`src/rtl/riscv_pkg.sv`:
```
// ----------------------------------------------------------------------------
// riscv_pkg
// Shared types for the iterative multiplier:
//   mul_opcode_e  - MUL (low half), MULH (high half), MAC (low half + addend)
//   mult_state_e  - control FSM states of riscv_mult_iter
//   is_high_half  - helper: opcode selects the upper XLEN bits of the product
// ----------------------------------------------------------------------------
package riscv_pkg;

    typedef enum logic [1:0] {
        MUL  = 2'd0,
        MULH = 2'd1,
        MAC  = 2'd2
    } mul_opcode_e;

    typedef enum logic [1:0] {
        S_IDLE = 2'd0,
        S_CALC = 2'd1,
        S_DONE = 2'd2
    } mult_state_e;

    function automatic logic is_high_half(input mul_opcode_e op);
        return (op == MULH);
    endfunction

endpackage

```
`src/rtl/riscv_mult_iter_if.sv`:
```
// ----------------------------------------------------------------------------
// riscv_mult_iter_if
// Request/result bundle of the iterative multiplier.
//   Request : enable_i, operator_i, short_signed_i, operand_a/b/c_i
//   Result  : ex_ready_i (consumer), result_o, valid_o
//   Status  : ready_o, multicycle_o, mulh_active_o
// Modports: master = requester/consumer, slave = multiplier.
// ----------------------------------------------------------------------------
interface riscv_mult_iter_if #(
    parameter int XLEN = 32
) ();
    import riscv_pkg::*;

    logic              enable_i;
    mul_opcode_e       operator_i;
    logic [1:0]        short_signed_i;
    logic [XLEN-1:0]   operand_a_i;
    logic [XLEN-1:0]   operand_b_i;
    logic [XLEN-1:0]   operand_c_i;
    logic              ex_ready_i;
    logic [XLEN-1:0]   result_o;
    logic              valid_o;
    logic              ready_o;
    logic              multicycle_o;
    logic              mulh_active_o;

    modport master (
        output enable_i, operator_i, short_signed_i,
        output operand_a_i, operand_b_i, operand_c_i, ex_ready_i,
        input  result_o, valid_o, ready_o, multicycle_o, mulh_active_o
    );

    modport slave (
        input  enable_i, operator_i, short_signed_i,
        input  operand_a_i, operand_b_i, operand_c_i, ex_ready_i,
        output result_o, valid_o, ready_o, multicycle_o, mulh_active_o
    );

endinterface

```
`src/rtl/riscv_mult_step.sv`:
```
// ----------------------------------------------------------------------------
// riscv_mult_step
// Combinational radix-2^STEP step of a shift-add multiplier.
//   acc_i    [2*XLEN] running accumulator (upper half holds the partial sum)
//   a_i      [XLEN]   multiplicand magnitude
//   b_bits_i [STEP]   next STEP multiplier bits (LSB first)
//   acc_o    [2*XLEN] accumulator after adding a_i*b_bits_i into the upper
//                     half and shifting right by STEP
// ----------------------------------------------------------------------------
module riscv_mult_step #(
    parameter int XLEN = 32,
    parameter int STEP = 2
) (
    input  logic [2*XLEN-1:0] acc_i,
    input  logic [XLEN-1:0]   a_i,
    input  logic [STEP-1:0]   b_bits_i,
    output logic [2*XLEN-1:0] acc_o
);
    // Upper-half sum never exceeds (2^XLEN-1)*2^STEP, so XLEN+STEP bits hold it.
    localparam int SW = XLEN + STEP;

    logic [STEP-1:0][SW-1:0] pp;
    logic [SW-1:0]           sum;
    logic [2*XLEN+STEP-1:0]  wide;

    generate
        for (genvar gi = 0; gi < STEP; gi++) begin : g_pp
            assign pp[gi] = b_bits_i[gi] ? (SW'(a_i) << gi) : '0;
        end
    endgenerate

    always_comb begin
        sum = SW'(acc_i[2*XLEN-1:XLEN]);
        for (int i = 0; i < STEP; i++) begin
            sum = sum + pp[i];
        end
    end

    assign wide  = {sum, acc_i[XLEN-1:0]};
    assign acc_o = wide[2*XLEN+STEP-1:STEP];

endmodule

```
`src/rtl/riscv_mult_iter.sv`:
```
// ----------------------------------------------------------------------------
// riscv_mult_iter
// Iterative sign/magnitude multiplier retiring STEP product bits per cycle.
// Operands are captured on acceptance (IDLE & enable_i), multiplied as
// unsigned magnitudes over XLEN/STEP CALC cycles, then sign-corrected and
// half-selected on entry to DONE, where the result is held until ex_ready_i.
//   clk, rst_n   : clock, synchronous active-low reset
//   bus (slave)  : request, result and status signals (riscv_mult_iter_if)
// Optional feature: define RISCV_MULT_MAC_EN to make MAC add operand_c_i to
// the low half; otherwise MAC behaves as MUL and operand_c_i is unused.
// ----------------------------------------------------------------------------
module riscv_mult_iter
    import riscv_pkg::*;
#(
    parameter int XLEN = 32,
    parameter int STEP = 2
) (
    input  logic              clk,
    input  logic              rst_n,
    riscv_mult_iter_if.slave  bus
);
    localparam int NSTEPS = XLEN / STEP;
    localparam int CNT_W  = $clog2(NSTEPS + 1);
    localparam int PW     = 2 * XLEN;

    mult_state_e       state_q,  state_d;
    logic [CNT_W-1:0]  cnt_q,    cnt_d;
    logic [PW-1:0]     acc_q,    acc_d;
    logic [XLEN-1:0]   a_mag_q,  a_mag_d;
    logic [XLEN-1:0]   b_mag_q,  b_mag_d;
    logic              neg_q,    neg_d;
    mul_opcode_e       op_q,     op_d;
    logic [XLEN-1:0]   result_q, result_d;
`ifdef RISCV_MULT_MAC_EN
    logic [XLEN-1:0]   c_q,      c_d;
`endif

    logic              sign_a, sign_b;
    logic [XLEN-1:0]   mag_a, mag_b;
    logic [PW-1:0]     acc_step;
    logic [PW-1:0]     prod_signed;
    logic [XLEN-1:0]   low_half;
    logic [XLEN-1:0]   fin_result;

    // A most-negative operand negates to 2^(XLEN-1), which still fits unsigned.
    assign sign_a = bus.short_signed_i[0] & bus.operand_a_i[XLEN-1];
    assign sign_b = bus.short_signed_i[1] & bus.operand_b_i[XLEN-1];
    assign mag_a  = sign_a ? (~bus.operand_a_i + XLEN'(1)) : bus.operand_a_i;
    assign mag_b  = sign_b ? (~bus.operand_b_i + XLEN'(1)) : bus.operand_b_i;

    riscv_mult_step #(
        .XLEN (XLEN),
        .STEP (STEP)
    ) u_step (
        .acc_i    (acc_q),
        .a_i      (a_mag_q),
        .b_bits_i (b_mag_q[STEP-1:0]),
        .acc_o    (acc_step)
    );

    // Final result is formed from the last step's output so it can be
    // registered on the same edge that enters DONE.
    assign prod_signed = neg_q ? (~acc_step + PW'(1)) : acc_step;

    always_comb begin
        low_half = prod_signed[XLEN-1:0];
`ifdef RISCV_MULT_MAC_EN
        if (op_q == MAC) begin
            low_half = prod_signed[XLEN-1:0] + c_q;
        end
`endif
        fin_result = is_high_half(op_q) ? prod_signed[PW-1:XLEN] : low_half;
    end

    always_comb begin
        state_d  = state_q;
        cnt_d    = cnt_q;
        acc_d    = acc_q;
        a_mag_d  = a_mag_q;
        b_mag_d  = b_mag_q;
        neg_d    = neg_q;
        op_d     = op_q;
        result_d = result_q;
`ifdef RISCV_MULT_MAC_EN
        c_d      = c_q;
`endif
        case (state_q)
            S_IDLE: begin
                if (bus.enable_i) begin
                    a_mag_d = mag_a;
                    b_mag_d = mag_b;
                    neg_d   = sign_a ^ sign_b;
                    op_d    = bus.operator_i;
`ifdef RISCV_MULT_MAC_EN
                    c_d     = bus.operand_c_i;
`endif
                    acc_d   = '0;
                    cnt_d   = CNT_W'(NSTEPS);
                    state_d = S_CALC;
                end
            end
            S_CALC: begin
                acc_d   = acc_step;
                b_mag_d = b_mag_q >> STEP;
                cnt_d   = cnt_q - CNT_W'(1);
                if (cnt_q == CNT_W'(1)) begin
                    result_d = fin_result;
                    state_d  = S_DONE;
                end
            end
            S_DONE: begin
                if (bus.ex_ready_i) begin
                    state_d = S_IDLE;
                end
            end
            default: state_d = S_IDLE;
        endcase
    end

    always_ff @(posedge clk) begin
        if (!rst_n) begin
            state_q  <= S_IDLE;
            cnt_q    <= '0;
            acc_q    <= '0;
            a_mag_q  <= '0;
            b_mag_q  <= '0;
            neg_q    <= 1'b0;
            op_q     <= MUL;
            result_q <= '0;
`ifdef RISCV_MULT_MAC_EN
            c_q      <= '0;
`endif
        end else begin
            state_q  <= state_d;
            cnt_q    <= cnt_d;
            acc_q    <= acc_d;
            a_mag_q  <= a_mag_d;
            b_mag_q  <= b_mag_d;
            neg_q    <= neg_d;
            op_q     <= op_d;
            result_q <= result_d;
`ifdef RISCV_MULT_MAC_EN
            c_q      <= c_d;
`endif
        end
    end

    assign bus.result_o      = result_q;
    assign bus.valid_o       = (state_q == S_DONE);
    assign bus.ready_o       = (state_q == S_IDLE);
    assign bus.multicycle_o  = (state_q != S_IDLE);
    assign bus.mulh_active_o = (state_q != S_IDLE) && (op_q == MULH);

endmodule
```
`src/flat_wrapper.sv`:
```
// flat-port wrapper written by rule: the top's interface ports become plain ports
module riscv_mult_iter_flat import riscv_pkg::*;
#(
    parameter int XLEN = 32,
    parameter int STEP = 2
)
  (clk, rst_n, bus_enable_i, bus_operator_i, bus_short_signed_i, bus_operand_a_i, bus_operand_b_i, bus_operand_c_i, bus_ex_ready_i, bus_result_o, bus_valid_o, bus_ready_o, bus_multicycle_o, bus_mulh_active_o);
  riscv_mult_iter_if #(.XLEN(XLEN)) bus_i ();
  input  logic clk;
  input  logic rst_n;
  input wire logic [$bits(bus_i.enable_i)-1:0] bus_enable_i;
  input wire logic [$bits(bus_i.operator_i)-1:0] bus_operator_i;
  input wire logic [$bits(bus_i.short_signed_i)-1:0] bus_short_signed_i;
  input wire logic [$bits(bus_i.operand_a_i)-1:0] bus_operand_a_i;
  input wire logic [$bits(bus_i.operand_b_i)-1:0] bus_operand_b_i;
  input wire logic [$bits(bus_i.operand_c_i)-1:0] bus_operand_c_i;
  input wire logic [$bits(bus_i.ex_ready_i)-1:0] bus_ex_ready_i;
  output wire logic [$bits(bus_i.result_o)-1:0] bus_result_o;
  output wire logic [$bits(bus_i.valid_o)-1:0] bus_valid_o;
  output wire logic [$bits(bus_i.ready_o)-1:0] bus_ready_o;
  output wire logic [$bits(bus_i.multicycle_o)-1:0] bus_multicycle_o;
  output wire logic [$bits(bus_i.mulh_active_o)-1:0] bus_mulh_active_o;
  assign bus_i.enable_i = bus_enable_i;
  assign bus_i.operator_i = bus_operator_i;
  assign bus_i.short_signed_i = bus_short_signed_i;
  assign bus_i.operand_a_i = bus_operand_a_i;
  assign bus_i.operand_b_i = bus_operand_b_i;
  assign bus_i.operand_c_i = bus_operand_c_i;
  assign bus_i.ex_ready_i = bus_ex_ready_i;
  assign bus_result_o = bus_i.result_o;
  assign bus_valid_o = bus_i.valid_o;
  assign bus_ready_o = bus_i.ready_o;
  assign bus_multicycle_o = bus_i.multicycle_o;
  assign bus_mulh_active_o = bus_i.mulh_active_o;
  riscv_mult_iter #(.XLEN(XLEN), .STEP(STEP)) u_core (.clk(clk), .rst_n(rst_n), .bus(bus_i));
endmodule
```
`config.mk`:
```
export PLATFORM = ihp-sg13g2
export DESIGN_NAME = riscv_mult_iter_flat
export DESIGN_NICKNAME = d
export VERILOG_FILES = /design/src/rtl/riscv_pkg.sv /design/src/rtl/riscv_mult_iter_if.sv /design/src/rtl/riscv_mult_step.sv /design/src/rtl/riscv_mult_iter.sv /design/src/flat_wrapper.sv
export SDC_FILE = /design/constraint.sdc
export NUM_CORES = 1
export LEC_CHECK = 0
export BUFFER_PORTS_ARGS = -buffer_cell sg13g2_buf_2
export CAP_MARGIN = 0
export CELL_PAD_IN_SITES_DETAIL_PLACEMENT = 1
export CELL_PAD_IN_SITES_GLOBAL_PLACEMENT = 2
export CORE_ASPECT_RATIO = 0.8
export CORE_UTILIZATION = 39
export CTS_BUF_LIST = sg13g2_buf_4 sg13g2_buf_8
export CTS_CLUSTER_DIAMETER = 50
export DETAILED_ROUTE_END_ITERATION = 8
export PLACE_DENSITY_LB_ADDON = 0.1
export REMOVE_ABC_BUFFERS = 1
export SLEW_MARGIN = 20
export SYNTH_ARGS = -nofsm -noshare
export SYNTH_HDL_FRONTEND = slang
export SYNTH_HIERARCHICAL = 1
export SYNTH_SLANG_ARGS = --single-unit
```
`constraint.sdc`:
```
create_clock -name clk -period 4.6 [get_ports clk]
set_input_delay 0.92 -clock clk [delete_from_list [all_inputs] [get_ports clk]]
set_output_delay 0.92 -clock clk [all_outputs]
set_load 0.05 [all_outputs]
```
`ihp-sg13g2_excerpts/config.mk`:
```
# From ihp-sg13g2/config.mk (excerpt)
# A value set with ?= is a default, which the design's own settings replace.
export DONT_USE_CELLS += \
sg13g2_lgcp_1 \
sg13g2_sighold \
sg13g2_slgcp_1 \
sg13g2_dfrbp_2
export IO_PLACER_V ?= Metal2
export IO_PLACER_H ?= Metal3
export CORE_MARGIN ?= 17.5
export PLACE_DENSITY ?= 0.65
export MIN_ROUTING_LAYER    ?= Metal2
export MAX_ROUTING_LAYER    ?= Metal5
```
`ihp-sg13g2_excerpts/tech.lef`:
```
# From ihp-sg13g2/lef/sg13g2_tech.lef (excerpt)
LAYER Metal2
  TYPE ROUTING ;
  DIRECTION VERTICAL ;
  PITCH 0.48 ;
  WIDTH 0.20 ;
END Metal2
LAYER Metal3
  TYPE ROUTING ;
  DIRECTION HORIZONTAL ;
  PITCH 0.42 ;
  WIDTH 0.20 ;
END Metal3
LAYER Metal4
  TYPE ROUTING ;
  DIRECTION VERTICAL ;
  PITCH 0.48 ;
  WIDTH 0.20 ;
END Metal4
LAYER Metal5
  TYPE ROUTING ;
  DIRECTION HORIZONTAL ;
  PITCH 0.42 ;
  WIDTH 0.20 ;
END Metal5
# From ihp-sg13g2/lef/sg13g2_stdcell.lef (excerpt)
SITE CoreSite
  CLASS CORE ;
  SIZE 0.48 BY 3.78 ;
END CoreSite
```
`ihp-sg13g2_excerpts/setRC.tcl`:
```
# From ihp-sg13g2/setRC.tcl (excerpt)
# Resistance in kohm and capacitance in pF, per um of wire. Final timing uses extracted values instead.
set_layer_rc -layer Metal2 -resistance 2.53519E-03 -capacitance 1.69121E-04
set_layer_rc -layer Metal3 -resistance 1.54329E-03 -capacitance 1.82832E-04
set_layer_rc -layer Metal4 -resistance 6.31424E-04 -capacitance 1.66454E-04
set_layer_rc -layer Metal5 -resistance 6.84051E-04 -capacitance 8.57431E-05
set_wire_rc -signal -resistance 2.07259E-03 -capacitance 1.73072E-04
set_wire_rc -clock -resistance 2.48603E-03 -capacitance 1.44812E-04
```
`ihp-sg13g2_excerpts/cells.lib`:
```
/* Parts of the Liberty data used for synthesis and timing (excerpt, values as in the source). It
   holds, for a selection of cell families, the type with the most total area after synthesis of the
   first run. Some cells of the worst setup path after layout of the first run are included. Some of
   that path's arcs have their delay table, with only the index points near the path's slews and
   loads. Where several tables fit an arc's edges, the slowest sets its delay; tables that set no
   delay on this path are left out. The other tables are samples, cut to their first index points.
   Everything else is left out. */
/* ihp-sg13g2/lib/sg13g2_stdcell_typ_1p20V_25C.lib */
library (sg13g2_stdcell_typ_1p20V_25C) {
  delay_model : table_lookup;
  capacitive_load_unit (1,pf);
  leakage_power_unit : "1pW";
  time_unit : "1ns";
  voltage_unit : "1V";
  nom_temperature : 25;
  nom_voltage : 1.2;
  operating_conditions (sg13g2_stdcell_typ_1p20V_25C) {
    process : 1;
    temperature : 25;
    voltage : 1.2;
  }
  lu_table_template (TIMING_DELAY_7x7ds1) {
    variable_1 : input_net_transition;
    variable_2 : total_output_net_capacitance;
  }
  power_lut_template (passive_POWER_7x1ds1) {
    variable_1 : input_transition_time;
  }
  cell (sg13g2_a21o_1) {
    area : 12.7008;
    pin (X) {
      direction : "output";
      function : "((A1*A2)+B1)";
      max_capacitance : 0.3;
      timing () {
        related_pin : "B1";
        timing_sense : positive_unate;
        timing_type : combinational;
        when : "(A1 * !A2)";
        cell_fall (TIMING_DELAY_7x7ds1) {
          index_1 ("0.0186, 0.0966");
          index_2 ("0.001, 0.0234");
          values ( \
            "0.0901402, 0.154753", \
            "0.12255, 0.187535" \
          );
        }
      }
    }
    pin (A1) {
      direction : "input";
      capacitance : 0.00271758;
    }
    pin (A2) {
      direction : "input";
      capacitance : 0.00280734;
    }
    pin (B1) {
      direction : "input";
      capacitance : 0.00263163;
    }
  }
  cell (sg13g2_buf_1) {
    area : 7.2576;
    pin (X) {
      direction : "output";
      function : "A";
      max_capacitance : 0.3;
      timing () {
        related_pin : "A";
        timing_sense : positive_unate;
        timing_type : combinational;
        cell_fall (TIMING_DELAY_7x7ds1) {
          index_1 ("0.0966, 0.174, 0.3294");
          index_2 ("0.001, 0.0234");
          values ( \
            "0.0854813, 0.142136", \
            "0.105421, 0.163464", \
            "0.132725, 0.194589" \
          );
        }
      }
    }
    pin (A) {
      direction : "input";
      capacitance : 0.00226339;
    }
  }
  cell (sg13g2_dfrbpq_1) {
    area : 48.9888;
    cell_leakage_power : 510.516;
    pin (Q) {
      direction : "output";
      function : "IQ";
      max_capacitance : 0.3;
    }
    pin (CLK) {
      direction : "input";
      capacitance : 0.00276968;
      internal_power () {
        rise_power (passive_POWER_7x1ds1) {
          index_1 ("0.0186, 0.0966, 0.174");
          values ( \
            "0.0110468, 0.0106605, 0.0106869" \
          );
        }
      }
    }
    pin (D) {
      direction : "input";
      capacitance : 0.00141962;
    }
    pin (RESET_B) {
      direction : "input";
      capacitance : 0.00508666;
    }
    ff (IQ,IQN) {
      clear : "RESET_B'";
      clocked_on : "CLK";
      next_state : "D";
    }
  }
  cell (sg13g2_nand2_1) {
    area : 7.2576;
    pin (Y) {
      direction : "output";
      function : "!(A*B)";
      max_capacitance : 0.3;
      timing () {
        related_pin : "B";
        timing_sense : negative_unate;
        timing_type : combinational;
        cell_fall (TIMING_DELAY_7x7ds1) {
          index_1 ("0.0186, 0.0966, 0.174, 0.3294");
          index_2 ("0.001, 0.0234, 0.039");
          values ( \
            "0.0350609, 0.128175, 0.191859", \
            "0.0596944, 0.16506, 0.229528", \
            "0.0739712, 0.196359, 0.264002", \
            "0.0923331, 0.247586, 0.323694" \
          );
        }
      }
    }
    pin (A) {
      direction : "input";
      capacitance : 0.00288593;
    }
    pin (B) {
      direction : "input";
      capacitance : 0.00297812;
    }
  }
  cell (sg13g2_nor2_1) {
    area : 7.2576;
    cell_leakage_power : 82.9235;
    pin (Y) {
      direction : "output";
      function : "!(A+B)";
      max_capacitance : 0.3;
    }
    pin (A) {
      direction : "input";
      capacitance : 0.00304068;
    }
    pin (B) {
      direction : "input";
      capacitance : 0.00291906;
    }
  }
  cell (sg13g2_nor3_2) {
    area : 16.3296;
    pin (Y) {
      direction : "output";
      function : "!(A+B+C)";
      max_capacitance : 0.6;
      timing () {
        related_pin : "C";
        timing_sense : negative_unate;
        timing_type : combinational;
        cell_rise (TIMING_DELAY_7x7ds1) {
          index_1 ("0.0186, 0.0966");
          index_2 ("0.001, 0.0468");
          values ( \
            "0.0462979, 0.253526", \
            "0.0695274, 0.282839" \
          );
        }
      }
    }
    pin (A) {
      direction : "input";
      capacitance : 0.00575969;
    }
    pin (B) {
      direction : "input";
      capacitance : 0.0057518;
    }
    pin (C) {
      direction : "input";
      capacitance : 0.00557185;
    }
  }
  cell (sg13g2_o21ai_1) {
    area : 9.072;
    cell_leakage_power : 126.64;
    pin (Y) {
      direction : "output";
      function : "!((A1+A2)*B1)";
      max_capacitance : 0.3;
    }
    pin (A1) {
      direction : "input";
      capacitance : 0.00337155;
    }
    pin (A2) {
      direction : "input";
      capacitance : 0.0033406;
    }
    pin (B1) {
      direction : "input";
      capacitance : 0.00320963;
    }
  }
}
```
Cells and area after synthesis of the first run, for the excerpt's cell types
{"cell": "dfrbpq_1", "n": 170, "area_um2": 8328.1}
{"cell": "nor2_1", "n": 281, "area_um2": 2039.4}
{"cell": "o21ai_1", "n": 212, "area_um2": 1923.3}
{"cell": "nand2_1", "n": 225, "area_um2": 1633.0}
{"cell": "buf_1", "n": 194, "area_um2": 1408.0}
{"cell": "a21o_1", "n": 47, "area_um2": 596.9}
{"cell": "nor3_2", "n": 7, "area_um2": 114.3}
{"cell": "other types (35)", "n": 1181, "area_um2": 13086.9}
{"cell": "all cells", "n": 2317, "area_um2": 29129.8}

Worst setup path after layout of the first run, arc by arc
Extracted parasitics: loads include the wires, and delays are computed at the effective capacitance, not at the whole load.
{"block": "layout_path_start", "kind": "reg2reg", "launch_clk_at_ns": 0.3240}
{"cell": "dfrbpq_2", "pins": "CLK -> Q", "edge_in_out": "rise -> rise", "wire_delay_in_ns": 0.0000, "in_slew_ns": 0.0277, "load_pF": 0.0456, "cell_delay_ns": 0.2407, "out_arrival_ns": 0.5647}
{"cell": "buf_1", "pins": "A -> X", "edge_in_out": "rise -> rise", "wire_delay_in_ns": 0.0020, "in_slew_ns": 0.1025, "load_pF": 0.0107, "cell_delay_ns": 0.1132, "out_arrival_ns": 0.6799}
{"cell": "nand2_1", "pins": "B -> Y", "edge_in_out": "rise -> fall", "wire_delay_in_ns": 0.0000, "in_slew_ns": 0.0537, "load_pF": 0.0122, "cell_delay_ns": 0.0953, "out_arrival_ns": 0.7752}
{"cell": "a221oi_1", "pins": "B2 -> Y", "edge_in_out": "fall -> rise", "wire_delay_in_ns": 0.0002, "in_slew_ns": 0.0837, "load_pF": 0.0035, "cell_delay_ns": 0.1537, "out_arrival_ns": 0.9290}
{"cell": "a21o_1", "pins": "A2 -> X", "edge_in_out": "rise -> rise", "wire_delay_in_ns": 0.0000, "in_slew_ns": 0.1144, "load_pF": 0.0104, "cell_delay_ns": 0.1532, "out_arrival_ns": 1.0823}
{"cell": "nand3_1", "pins": "A -> Y", "edge_in_out": "rise -> fall", "wire_delay_in_ns": 0.0001, "in_slew_ns": 0.0558, "load_pF": 0.0138, "cell_delay_ns": 0.1368, "out_arrival_ns": 1.2192}
{"cell": "nand3_1", "pins": "A -> Y", "edge_in_out": "fall -> rise", "wire_delay_in_ns": 0.0003, "in_slew_ns": 0.1357, "load_pF": 0.0261, "cell_delay_ns": 0.1576, "out_arrival_ns": 1.3771}
{"cell": "buf_1", "pins": "A -> X", "edge_in_out": "rise -> rise", "wire_delay_in_ns": 0.0008, "in_slew_ns": 0.1302, "load_pF": 0.0041, "cell_delay_ns": 0.1012, "out_arrival_ns": 1.4790}
{"cell": "buf_2", "pins": "A -> X", "edge_in_out": "rise -> rise", "wire_delay_in_ns": 0.0000, "in_slew_ns": 0.0306, "load_pF": 0.0349, "cell_delay_ns": 0.1133, "out_arrival_ns": 1.5924}
{"cell": "a21o_2", "pins": "A1 -> X", "edge_in_out": "rise -> rise", "wire_delay_in_ns": 0.0003, "in_slew_ns": 0.0803, "load_pF": 0.0180, "cell_delay_ns": 0.1449, "out_arrival_ns": 1.7375}
{"cell": "a21o_1", "pins": "A2 -> X", "edge_in_out": "rise -> rise", "wire_delay_in_ns": 0.0002, "in_slew_ns": 0.0530, "load_pF": 0.0119, "cell_delay_ns": 0.1335, "out_arrival_ns": 1.8713}
{"cell": "xor2_1", "pins": "B -> X", "edge_in_out": "rise -> rise", "wire_delay_in_ns": 0.0002, "in_slew_ns": 0.0610, "load_pF": 0.0108, "cell_delay_ns": 0.1486, "out_arrival_ns": 2.0201}
{"cell": "(+11 left out)"}
{"cell": "buf_1", "pins": "A -> X", "edge_in_out": "rise -> rise", "wire_delay_in_ns": 0.0002, "in_slew_ns": 0.1755, "load_pF": 0.0057, "cell_delay_ns": 0.1180, "out_arrival_ns": 3.5887}
{"cell": "o21ai_1", "pins": "B1 -> Y", "edge_in_out": "rise -> fall", "wire_delay_in_ns": 0.0001, "in_slew_ns": 0.0379, "load_pF": 0.0050, "cell_delay_ns": 0.0533, "out_arrival_ns": 3.6420}
{"cell": "nand4_1", "pins": "C -> Y", "edge_in_out": "fall -> rise", "wire_delay_in_ns": 0.0000, "in_slew_ns": 0.0593, "load_pF": 0.0073, "cell_delay_ns": 0.0698, "out_arrival_ns": 3.7119}
{"cell": "nor4_2", "pins": "B -> Y", "edge_in_out": "rise -> fall", "wire_delay_in_ns": 0.0001, "in_slew_ns": 0.0569, "load_pF": 0.0109, "cell_delay_ns": 0.0575, "out_arrival_ns": 3.7695}
{"cell": "nor3_2", "pins": "C -> Y", "edge_in_out": "fall -> rise", "wire_delay_in_ns": 0.0001, "in_slew_ns": 0.0430, "load_pF": 0.0086, "cell_delay_ns": 0.0883, "out_arrival_ns": 3.8579}
{"cell": "nor2b_2", "pins": "B_N -> Y", "edge_in_out": "rise -> rise", "wire_delay_in_ns": 0.0001, "in_slew_ns": 0.0932, "load_pF": 0.0084, "cell_delay_ns": 0.1368, "out_arrival_ns": 3.9948}
{"cell": "nand3_1", "pins": "A -> Y", "edge_in_out": "rise -> fall", "wire_delay_in_ns": 0.0001, "in_slew_ns": 0.0662, "load_pF": 0.0134, "cell_delay_ns": 0.1389, "out_arrival_ns": 4.1339}
{"cell": "buf_1", "pins": "A -> X", "edge_in_out": "fall -> fall", "wire_delay_in_ns": 0.0002, "in_slew_ns": 0.1486, "load_pF": 0.0068, "cell_delay_ns": 0.1139, "out_arrival_ns": 4.2479}
{"cell": "nor3_2", "pins": "C -> Y", "edge_in_out": "fall -> rise", "wire_delay_in_ns": 0.0000, "in_slew_ns": 0.0343, "load_pF": 0.0164, "cell_delay_ns": 0.1209, "out_arrival_ns": 4.3689}
{"cell": "nand2_1", "pins": "B -> Y", "edge_in_out": "rise -> fall", "wire_delay_in_ns": 0.0001, "in_slew_ns": 0.1354, "load_pF": 0.0119, "cell_delay_ns": 0.1220, "out_arrival_ns": 4.4910}
{"cell": "mux2_1", "pins": "S -> X", "edge_in_out": "fall -> fall", "wire_delay_in_ns": 0.0002, "in_slew_ns": 0.0948, "load_pF": 0.0052, "cell_delay_ns": 0.1504, "out_arrival_ns": 4.6416}
{"cell": "a21o_1", "pins": "B1 -> X", "edge_in_out": "fall -> fall", "wire_delay_in_ns": 0.0000, "in_slew_ns": 0.0409, "load_pF": 0.0056, "cell_delay_ns": 0.1126, "out_arrival_ns": 4.7543}
{"block": "layout_capture", "t_arrival_ns": 4.7543, "t_required_ns": 4.8157, "setup_slack_ns": 0.0614}

==> summary.md, run 1 <==
| Metric | Value |
|---|---|
| Outcome | `finished with violations` |
| Failing checks | `fanout limit` |
| Gpl congestion | `0.509` |
| Hold endpoint | `u_core/bus.result_o[3]` |
| Final Skew | `17.3 ps` |
| Hold path cells | `2` |
| Rows | `64` |
| Share of layout cells above drive strength 1 | `9.49%` |
| Fmax | `220 MHz` |
| Clock net sink count | `168` |
| Setup violators final | `0` |
| Clk Latency, worst-skew pair | `340 ps` |
| Fin crit period | `4540 ps` |
| CP Data Arrival Time | `4750 ps` |
| Routed Metal4 length | `1830 um` |
| Detailed Routing Iterations Pass 1 | `5` |
| Initial DRC count | `917` |
| Max-fanout violation count | `1` |
| Hold_ws | `283 ps` |
| Worst slew pin tran | `816 ps` |
| CP peak stage delay | `240 ps` |
| Sw frac | `24.7%` |
| Die W | `340 um` |
| CP Max Fanout | `7` |
| Clock share of power | `30.8%` |
| Total CTS buffers | `49` |
| Power per standard cell area | `124 nW/um2` |
| NetSw | `1030 uW` |
| Die area | `94800 um2` |
| HP Class | `register to register` |
| Vias in the first global route | `17900` |
| Syn Inst Count | `2311` |
| Cell area after synthesis | `29000 um2` |
| P&R area growth vs syn | `15.8%` |
| Worst Setup Path Type | `register to register` |
| Slew Viols, Final | `0` |
| Worst r2r src | `u_core/acc_q[34]` |
| Hold Fails Final Rpt | `0` |
| Vias/cell | `6.21` |
| Crit. End Element | `register` |
| Layout Nets | `2902` |
| Initial antenna violation count | `0` |
| PortBufs | `107` |
| Worst path required time | `4820 ps` |
| First-pass GRT wire length | `122000 um` |
| Metal2 WL | `41200 um` |
| Tap cells | `0` |
| Peak VDD IR | `0.00469 V` |
| CTS root buf | `buf_8` |
| FF-to-FF setup slack | `60 ps` |
| I/O pins | `140` |
| Hold path startpoint | `u_core/bus.result_o[3]` |
| Via Count | `17400` |
| WL/cell | `28.4 um` |
| Leakage power | `2.35 uW` |
| # DRC | `0` |
| Clk slew on worst S/H paths | `30 ps` |
| Most frequent CP cell | `buf_1` |
| Crit path launch type | `register` |
| DP HPWL | `64300 um` |
| Final WL | `79600 um` |
| CTS Hold Buffers Added | `0` |
| CTS tree | `built` |
| RSZ-0062 raised after global routing | `true` |
| # Max-Cap Violations | `0` |
| Place WS | `-131 ps` |
| Number of fill cells | `5585` |
| H-tree Lvls | `5` |
| Initial Utilization | `39.4%` |
| Die span in y | `279 um` |
| FF-to-FF path depth | `34` |
| Slack of the critical path | `61.4 ps` |
| Metal3 wire len | `36600 um` |
| Total track usage | `10.8%` |
| Yosys warning total | `5` |
| Int Pwr | `3130 uW` |
| GRT overflow | `0` |
| Slew headroom | `67.5%` |
| Slowest-stage cell, CP | `dfrbpq_2` |
| ANT nets after route | `0` |
| Fin crit share | `98.7%` |
| Flop pwr share | `50.7%` |
| Largest net degree at the start of global routing | `17` |
| Logic pwr share | `18.5%` |
| Synthesized area per cell | `12.5 um2` |
| Diode count | `0` |
| Core area | `73600 um2` |
| R2R Path End | `u_core/bus.result_o[31]` |
| Clock buffer depth | `3` |
layout by cell type, fill, tap and decap left out, drive strengths merged, types with 20 or more instances in the layout:
master and instances:
nor2 283, and3 20, nand2 227, o21ai 212, dfrbpq 168, nand2b 30
a221oi 78, nand3 82, a21oi 169, or3 20, nor3 99, and2 50
tiehi 168, mux2 31, inv 99, nand4 35, xor2 70, xnor2 125
nor4 38, or2 43, buf 562, a22oi 104, a21o 47
per-stage QoR:
stage | setup TNS, ps | power, uW | util, % | instance area [um2] | std cells
floorplan | -2630 | 2560 | - | 28200 | 2234
global placement | 0 | 2830 | 42.8 | 31500 | 2664
detailed placement | -378 | 2850 | 42.8 | 31500 | 2664
CTS | 0 | 4130 | 44.5 | 32800 | 2728
global route | -1910 | 4340 | 45.6 | 33600 | 2804
finish | 0 | 4160 | 45.6 | 33600 | 2804
critical path: cells and delay by family, from the launching register on:
kind | cells | cell delay, ps
XOR/XNOR | 2 | 340
buffers and inverters | 7 | 760
AO/OA/AOI/OAI | 10 | 1420
flip-flops | 1 | 240
multiplexers | 1 | 150
AND/OR/NAND/NOR | 14 | 1500
layer usage:
metal   part of all wire [%]  vias up  track usage [%]
Metal1                     -     8964                -
Metal2                    52     8159             25.6
Metal3                    46      291             18.0
Metal4                   2.3        2            0.218
Metal5                 0.021        -                0
state kept, by name, summed over array words and instances, names as in the netlist:
name and flops:
u_core/neg_q 1, u_core/acc_q 62, u_core/op_q 2, u_core/a_mag_q 32, u_core/b_mag_q 32, u_core/bus.result_o 32, u_core/cnt_q 5, u_core/state_q 2
cell type report:
cell class / instances / area [um2] / area share (%)
repair buffers: 513 / 4020 / 12.0
multi-input cells: 1807 / 18400 / 54.8
clock inverters: 8 / 43.5 / 0.130
clock buffers: 49 / 1160 / 3.44
inverters: 91 / 503 / 1.50
flip-flops and latches: 168 / 8240 / 24.5
tie cells: 168 / 1220 / 3.63
power by group through the flow:
stage,combinational [uW],clock (uW),sequential [uW]
finish,771,1280,2110
global route,859,1360,2110
CTS,728,1290,2110
detailed placement,722,0,2120
global placement,704,0,2120
floorplan,420,0,2140
how the worst max path moves through the flow:
| stage | startpoint | endpoint | slack [ps] | cells after the start |
|---|---|---|---|---|
| 2_1_floorplan | u_core/b_mag_q[0] | u_core/bus.result_o[29] | -370 | 26 |
| 6_report | u_core/acc_q[34] | u_core/bus.result_o[31] | 60 | 34 |
| 4_1_cts | u_core/b_mag_q[0] | u_core/bus.result_o[29] | 20 | 30 |
| 3_5_place_dp | u_core/b_mag_q[0] | u_core/bus.result_o[31] | -130 | 30 |
| 3_3_place_gp | u_core/b_mag_q[0] | u_core/bus.result_o[30] | 50 | 29 |
| 5_1_grt | u_core/acc_q[34] | u_core/bus.result_o[27] | -240 | 34 |
repair_timing:
item | CTS | global route
hold endpoints to repair | 0 | 0
gates resized for setup | 7 | 56
pin swaps | 11 | 92
setup buffers | 7 | 78
endpoints found under the setup margin | 10 | 22
Note: power is estimated with default switching activity, not from simulation.
==> inputs of run 2 (changes only) <==
ABC_AREA = 1   (was default)
CORE_UTILIZATION = 38   (was 39)
REMOVE_ABC_BUFFERS = default   (was 1)
==> summary.md, run 2 <==
| Metric | Value |
|---|---|
| Worst path required time | `4790 ps (-30 ps)` |
| R2R Path End | `u_core/bus.result_o[31]` |
| FF-to-FF path depth | `46 (+35%)` |
| Slew headroom | `78.3% (+11 points)` |
| Hold path cells | `2 (unchanged)` |
| Hold Fails Final Rpt | `0 (unchanged)` |
| First-pass GRT wire length | `87900 um (-28%)` |
| DP HPWL | `45200 um (-30%)` |
| Most frequent cells in the layout | `309 x nand2_1, 203 x inv_1, 197 x a21oi_1, 197 x nor2_1, 170 x o21ai_1` |
| Fin util | `44.4% (-1.2 points)` |
| Slack of the critical path | `459 ps (+397 ps)` |
| Leading cell type in the layout, fill and taps excluded | `nand2_1` |
| Clock net sink count | `168 (unchanged)` |
| Top Family by Delay on Critical Path | `simple AND/OR/NAND/NOR gates` |
| Placed instance count | `2194 (-18%)` |
| Cell area after synthesis | `23700 um2 (-18%)` |
| H-tree Lvls | `5 (unchanged)` |
| Tap cells | `0 (unchanged)` |
| Slowest-stage cell, CP | `dfrbpq_2` |
| Layout Nets | `2363 (-19%)` |
| Power per standard cell area | `147 nW/um2 (+19%)` |
| Share of layout cells above drive strength 1 | `10.5% (+1.0 points)` |
| Vias/cell | `5.58 (-10%)` |
| Slew Viols, Final | `0 (unchanged)` |
| Failing checks | `fanout limit` |
| Worst r2r src | `u_core/b_mag_q[0]` |
| Die W | `314 um (-7.5%)` |
| Peak VDD IR | `0.00496 V (+5.8%)` |
| Die area | `81200 um2 (-14%)` |
| GRT overflow | `0 (unchanged)` |
| Clk slew on worst S/H paths | `30 ps (about the same)` |
| # Max-Cap Violations | `0 (unchanged)` |
| Bufs and invs on worst path | `2 (-5)` |
| Total CTS buffers | `49 (unchanged)` |
| Clock buffer depth | `3 (unchanged)` |
| Hold path startpoint | `u_core/op_q[0]` |
| Biggest register | `u_core/acc_q` |
| Hold endpoint | `u_core/op_q[0]` |
| Fin cells | `2265 (-19%)` |
| CTS tree | `built` |
| PortBufs | `107 (unchanged)` |
| Crit. End Element | `register` |
| CP peak stage delay | `200 ps (-40 ps)` |
| Max-fanout violation count | `1 (unchanged)` |
| CTS root buf | `buf_8` |
| Crit path launch type | `register` |
| Outcome | `finished with violations` |
| Core area | `61100 um2 (-17%)` |
| Via Count | `12600 (-27%)` |
| Fmax | `241 MHz (+9.6%)` |
| Final Skew | `5.27 ps (-12.0 ps)` |
| Rows | `58 (-9.4%)` |
| ANT nets after route | `0 (unchanged)` |
| P&R area growth vs syn | `14.5%` |
| Initial DRC count | `404 (-56%)` |
| Gpl congestion | `0.483 (-4.9%)` |
| Worst slew pin tran | `544 ps (-272 ps)` |
| Largest net degree at the start of global routing | `17 (unchanged)` |
| Diode count | `0 (unchanged)` |
| Place WS | `207 ps (+338 ps)` |
| Number of fill cells | `4645 (-17%)` |
| WL/cell | `24.4 um (-14%)` |
| Initial antenna violation count | `0 (unchanged)` |
| Max FFs per register | `62 (unchanged)` |
| Vias in the first global route | `13800 (-23%)` |
| Fin crit share | `90.0% (-8.6 points)` |
| Total track usage | `8.98% (-1.8 points)` |
| Leakage power | `2.00 uW (-15%)` |
| Die span in y | `258 um (-7.3%)` |
| CP Data Arrival Time | `4330 ps (-420 ps)` |
| Most frequent CP cell | `nand2_2` |
| Placed inst area | `25800 um2 (-18%)` |
| Finished Cell Area | `27100 um2 (-19%)` |
| Worst Setup Path Type | `register to register` |
| Yosys warning total | `5 (unchanged)` |
| Fin crit period | `4140 ps (-397 ps)` |
| HP Class | `register to register` |
| Overall Power | `4000 uW (-3.7%)` |
| Detailed Routing Iterations Pass 1 | `4 (-1)` |
| Clk Latency, worst-skew pair | `310 ps (-30 ps)` |
| I/O pins | `140 (unchanged)` |
| Synthesized area per cell | `12.4 um2 (-1.5%)` |
| # DRC | `0 (unchanged)` |
| CP Max Fanout | `8 (+1)` |
| Setup violators final | `0 (unchanged)` |
| Launch point of the critical path | `u_core/b_mag_q[0]` |
| Final WL | `55200 um (-31%)` |
| Initial Utilization | `38.8% (-0.60 points)` |
| Syn Inst Count | `1919 (-17%)` |
| FF-to-FF setup slack | `460 ps (+400 ps)` |
run 2: cell types whose count changed in the layout (fill, tap and decap cells not counted), moves of 32 or more:
cell / change
xnor2_1: -32
nand2_1: +87
a22oi_1: -41
a21oi_1: +39
a221oi_1: -76
o21ai_1: -42
buf_1: -235
nand2_2: +36
inv_1: +108
nor3_1: -46
and2_1: -45
nor2_1: -76
or2_1: -39
run 2: cell type report:
cell class	count	area [um2]	share of cell area (%)
multi-input combinational	1424	13400	49.2
clock buffer	49	1160	4.26
clock inverter	8	43.5	0.160
timing repair buffer	249	2040	7.51
tie	168	1220	4.49
sequential	168	8230	30.3
inverter	199	1100	4.06
run 2: report_power, final:
part / total [uW] / switching, uW / internal (uW)
Clock: 1260 / 476 / 786
Sequential: 2120 / 42.8 / 2080
Combinational: 618 / 409 / 209
Total: 4000 / 928 / 3070
run 2: worst max path at each step:
stage / to / depth (start not counted) / slack [ps]
after CTS: u_core/bus.result_o[31] / 44 / 170
final: u_core/bus.result_o[31] / 46 / 460
after detailed placement: u_core/bus.result_o[31] / 43 / 210
after global routing: u_core/bus.result_o[29] / 45 / -80
after global placement: u_core/bus.result_o[29] / 47 / 310
after floorplan: u_core/bus.result_o[29] / 45 / 1010
run 2: worst reg2reg max path: cells and delay by family (launching register included):
kind / cells / stage delay (ps)
flops: 1 / 200
simple gates: 40 / 3160
xor+xnor: 1 / 100
compound gates: 3 / 360
buf+inv: 2 / 200
run 2: what timing repair did:
action / CTS / global route
setup buffers: 0 / 14
hold buffers: 0 / 0
setup endpoints to repair: 0 / 9
endpoints found under the hold margin: 0 / 0
gates resized for setup: 0 / 18
run 2: metal layers:
metal	up-vias	global-route usage [%]	share of wire [%]	routed length, um
Metal5	-	0	0	0
Metal4	0	0	0.79	434
Metal3	50	14.8	44	24500
Metal2	5682	21.8	55	30200
Metal1	6903	-	-	-
run 2: metrics by stage:
| stage | TNS [ps] | hold slack [ps] |
|---|---|---|
| floorplan | 0 | 269 |
| global placement | 0 | 287 |
| detailed placement | 0 | 292 |
| CTS | 0 | 298 |
| global route | -238 | 311 |
| finish | 0 | 302 |
==> inputs of run 3 (changes only) <==
==> constraint.sdc (replaced) <==
create_clock -name clk -period 4.6 [get_ports clk]
set_input_delay 0.23 -clock clk [delete_from_list [all_inputs] [get_ports clk]]
set_output_delay 0.23 -clock clk [all_outputs]
set_load 0.05 [all_outputs]
==> summary.md, run 3 (same netlist as run 2, synthesis figures left out) <==
| Metric | Value |
|---|---|
| Slowest-stage cell, CP | `dfrbpq_2` |
| Rows | `58 (unchanged)` |
| Detailed Routing Iterations Pass 1 | `5 (+1)` |
| Share of layout cells above drive strength 1 | `10.3% (-0.19 points)` |
| Clock net sink count | `168 (unchanged)` |
| Biggest register | `u_core/acc_q` |
| Peak VDD IR | `0.00279 V (-44%)` |
| Gpl congestion | `0.486 (+0.43%)` |
| Hold_ws | `108 ps (-193 ps)` |
| NetSw | `923 uW (-0.51%)` |
| Leading cell type in the layout, fill and taps excluded | `nand2_1` |
| ANT nets after route | `0 (unchanged)` |
| PortBufs | `107 (unchanged)` |
| Vias/cell | `5.65 (+1.3%)` |
| Overall Power | `4000 uW (-0.11%)` |
| Largest net degree at the start of global routing | `17 (unchanged)` |
| Fin crit share | `90.3% (+0.26 points)` |
| CTS tree | `built` |
| CTS Hold Buffers Added | `0 (unchanged)` |
| Setup violators final | `0 (unchanged)` |
| H-tree Lvls | `5 (unchanged)` |
| CTS root buf | `buf_8` |
| Max-fanout violation count | `1 (unchanged)` |
| Most frequent CP cell | `nand2_2` |
| Tap cells | `0 (unchanged)` |
| DP HPWL | `45700 um (+1.1%)` |
| WL/cell | `24.6 um (+0.81%)` |
| Initial DRC count | `516 (+28%)` |
| Crit path launch type | `register` |
| First-pass GRT wire length | `88000 um (+0.13%)` |
| Final WL | `55700 um (+0.99%)` |
| Clock share of power | `31.4% (about the same)` |
| Worst Setup Path Type | `register to register` |
| Flop pwr share | `53.0% (about the same)` |
| Failing checks | `fanout limit` |
| Fin crit period | `4150 ps (+11.9 ps)` |
| Max FFs per register | `62 (unchanged)` |
| Power per standard cell area | `147 nW/um2 (-0.17%)` |
| P&R area growth vs syn | `14.5% (about the same)` |
| Via Count | `12800 (+1.5%)` |
| Clock buffer depth | `3 (unchanged)` |
| Logic pwr share | `15.6% (+0.2 points)` |
| Diode count | `0 (unchanged)` |
| Initial Utilization | `38.8% (unchanged)` |
| # DRC | `0 (unchanged)` |
| GRT overflow | `0 (unchanged)` |
| Worst slew pin tran | `469 ps (-75.1 ps)` |
| Die area | `81200 um2 (unchanged)` |
| Fmax | `241 MHz (-0.29%)` |
| Final Skew | `6.20 ps (+0.932 ps)` |
| Vias in the first global route | `13900 (+0.81%)` |
| Slew headroom | `81.3% (+3.0 points)` |
| Worst path required time | `4780 ps (about the same)` |
| Total CTS buffers | `49 (unchanged)` |
| Clk slew on worst S/H paths | `30 ps (about the same)` |
| Crit. End Element | `register` |
| HP Class | `input pin to register` |
| CP peak stage delay | `210 ps (about the same)` |
| CP Data Arrival Time | `4330 ps (about the same)` |
| Die span in y | `258 um (unchanged)` |
| Hold Fails Final Rpt | `0 (unchanged)` |
| # Max-Cap Violations | `0 (unchanged)` |
| Layout Nets | `2367 (+0.17%)` |
| CP Max Fanout | `8 (unchanged)` |
| Die W | `314 um (unchanged)` |
| Outcome | `finished with violations` |
| RSZ-0062 raised after global routing | `true` |
| Total track usage | `8.98% (about the same)` |
| I/O pins | `140 (unchanged)` |
| Initial antenna violation count | `0 (unchanged)` |
| Slew Viols, Final | `0 (unchanged)` |
| Most frequent cells in the layout | `311 x nand2_1, 203 x inv_1, 198 x a21oi_1` |
| Clk Latency, worst-skew pair | `310 ps (about the same)` |
| Leakage power | `2.00 uW (about the same)` |
| Core area | `61100 um2 (unchanged)` |
| Sw frac | `23.1% (-0.094 points)` |
| Int Pwr | `3070 uW (about the same)` |
-- run 3: cell types whose count changed in the layout (fill, tap and decap cells not counted), moves of 2 or more --
cell / before / now
nand2_1: 309 / 311
buf_4: 2 / 0
nand2_2: 41 / 39
buf_1: 135 / 142
-- run 3: final timing paths --
kind / end / cells after the start / from / slack [ps]
worst max-delay path: u_core/bus.result_o[29] / 45 / u_core/b_mag_q[0] / 450
worst min-delay path: u_core/op_q[1] / 3 / bus_operator_i[1] / 110
worst max register to register: u_core/bus.result_o[29] / 45 / u_core/b_mag_q[0] / 450
worst min register to register: u_core/op_q[0] / 2 / u_core/op_q[0] / 290
-- run 3: final cells by class --
type / instances / area, um2
clock buffer: 49 / 1160
sequential: 168 / 8230
clock inverter: 8 / 43.5
fill: 4650 / 34000
inverter: 199 / 1100
tie: 168 / 1220
multi-input combinational: 1424 / 13400
timing repair buffer: 253 / 2050
-- run 3: what timing repair did --
item                       in CTS  in global routing
setup endpoints to repair       0                  7
gates resized for setup         0                 18
setup buffers                   0                 20
-- run 3: per-layer routing --
metal,part of all wire (%),wire length (um),up-vias,track usage [%]
Metal5,0,0,-,0
Metal3,44,24800,108,14.8
Metal1,-,-,6916,-
Metal2,54,30200,5804,21.7
Metal4,1.3,740,0,0.0266
-- run 3: power groups by stage --
stage | combinational, uW | clock, uW | sequential, uW
2_1_floorplan | 420 | 0 | 2140
3_3_place_gp | 598 | 0 | 2140
3_5_place_dp | 613 | 0 | 2140
4_1_cts | 615 | 1290 | 2120
5_1_grt | 703 | 1350 | 2130
6_report | 622 | 1260 | 2120
-- run 3: worst max-delay path, delay by kind of cell, from the launching register on --
kind / cells / cell delay, ps
DFF: 1 / 210
buffers and inverters: 5 / 420
AOI/OAI and AO/OA: 4 / 430
xor gates and xnor gates: 1 / 110
and+or+nand+nor: 35 / 2860
-- run 3: metrics by stage --
| step | util (%) | instance area (um2) | cells | TNS [ps] | worst slack, ps |
|---|---|---|---|---|---|
| finish | 44.4 | 27200 | 2269 | 0 | 447 |
| global route | 44.4 | 27200 | 2269 | -88.9 | -29.7 |
| detailed placement | 42.1 | 25700 | 2192 | 0 | 170 |
| global placement | 42.1 | 25700 | 2192 | 0 | 327 |
| CTS | 44.0 | 26900 | 2249 | 0 | 153 |
| floorplan | - | 24900 | 2086 | 0 | 1010 |
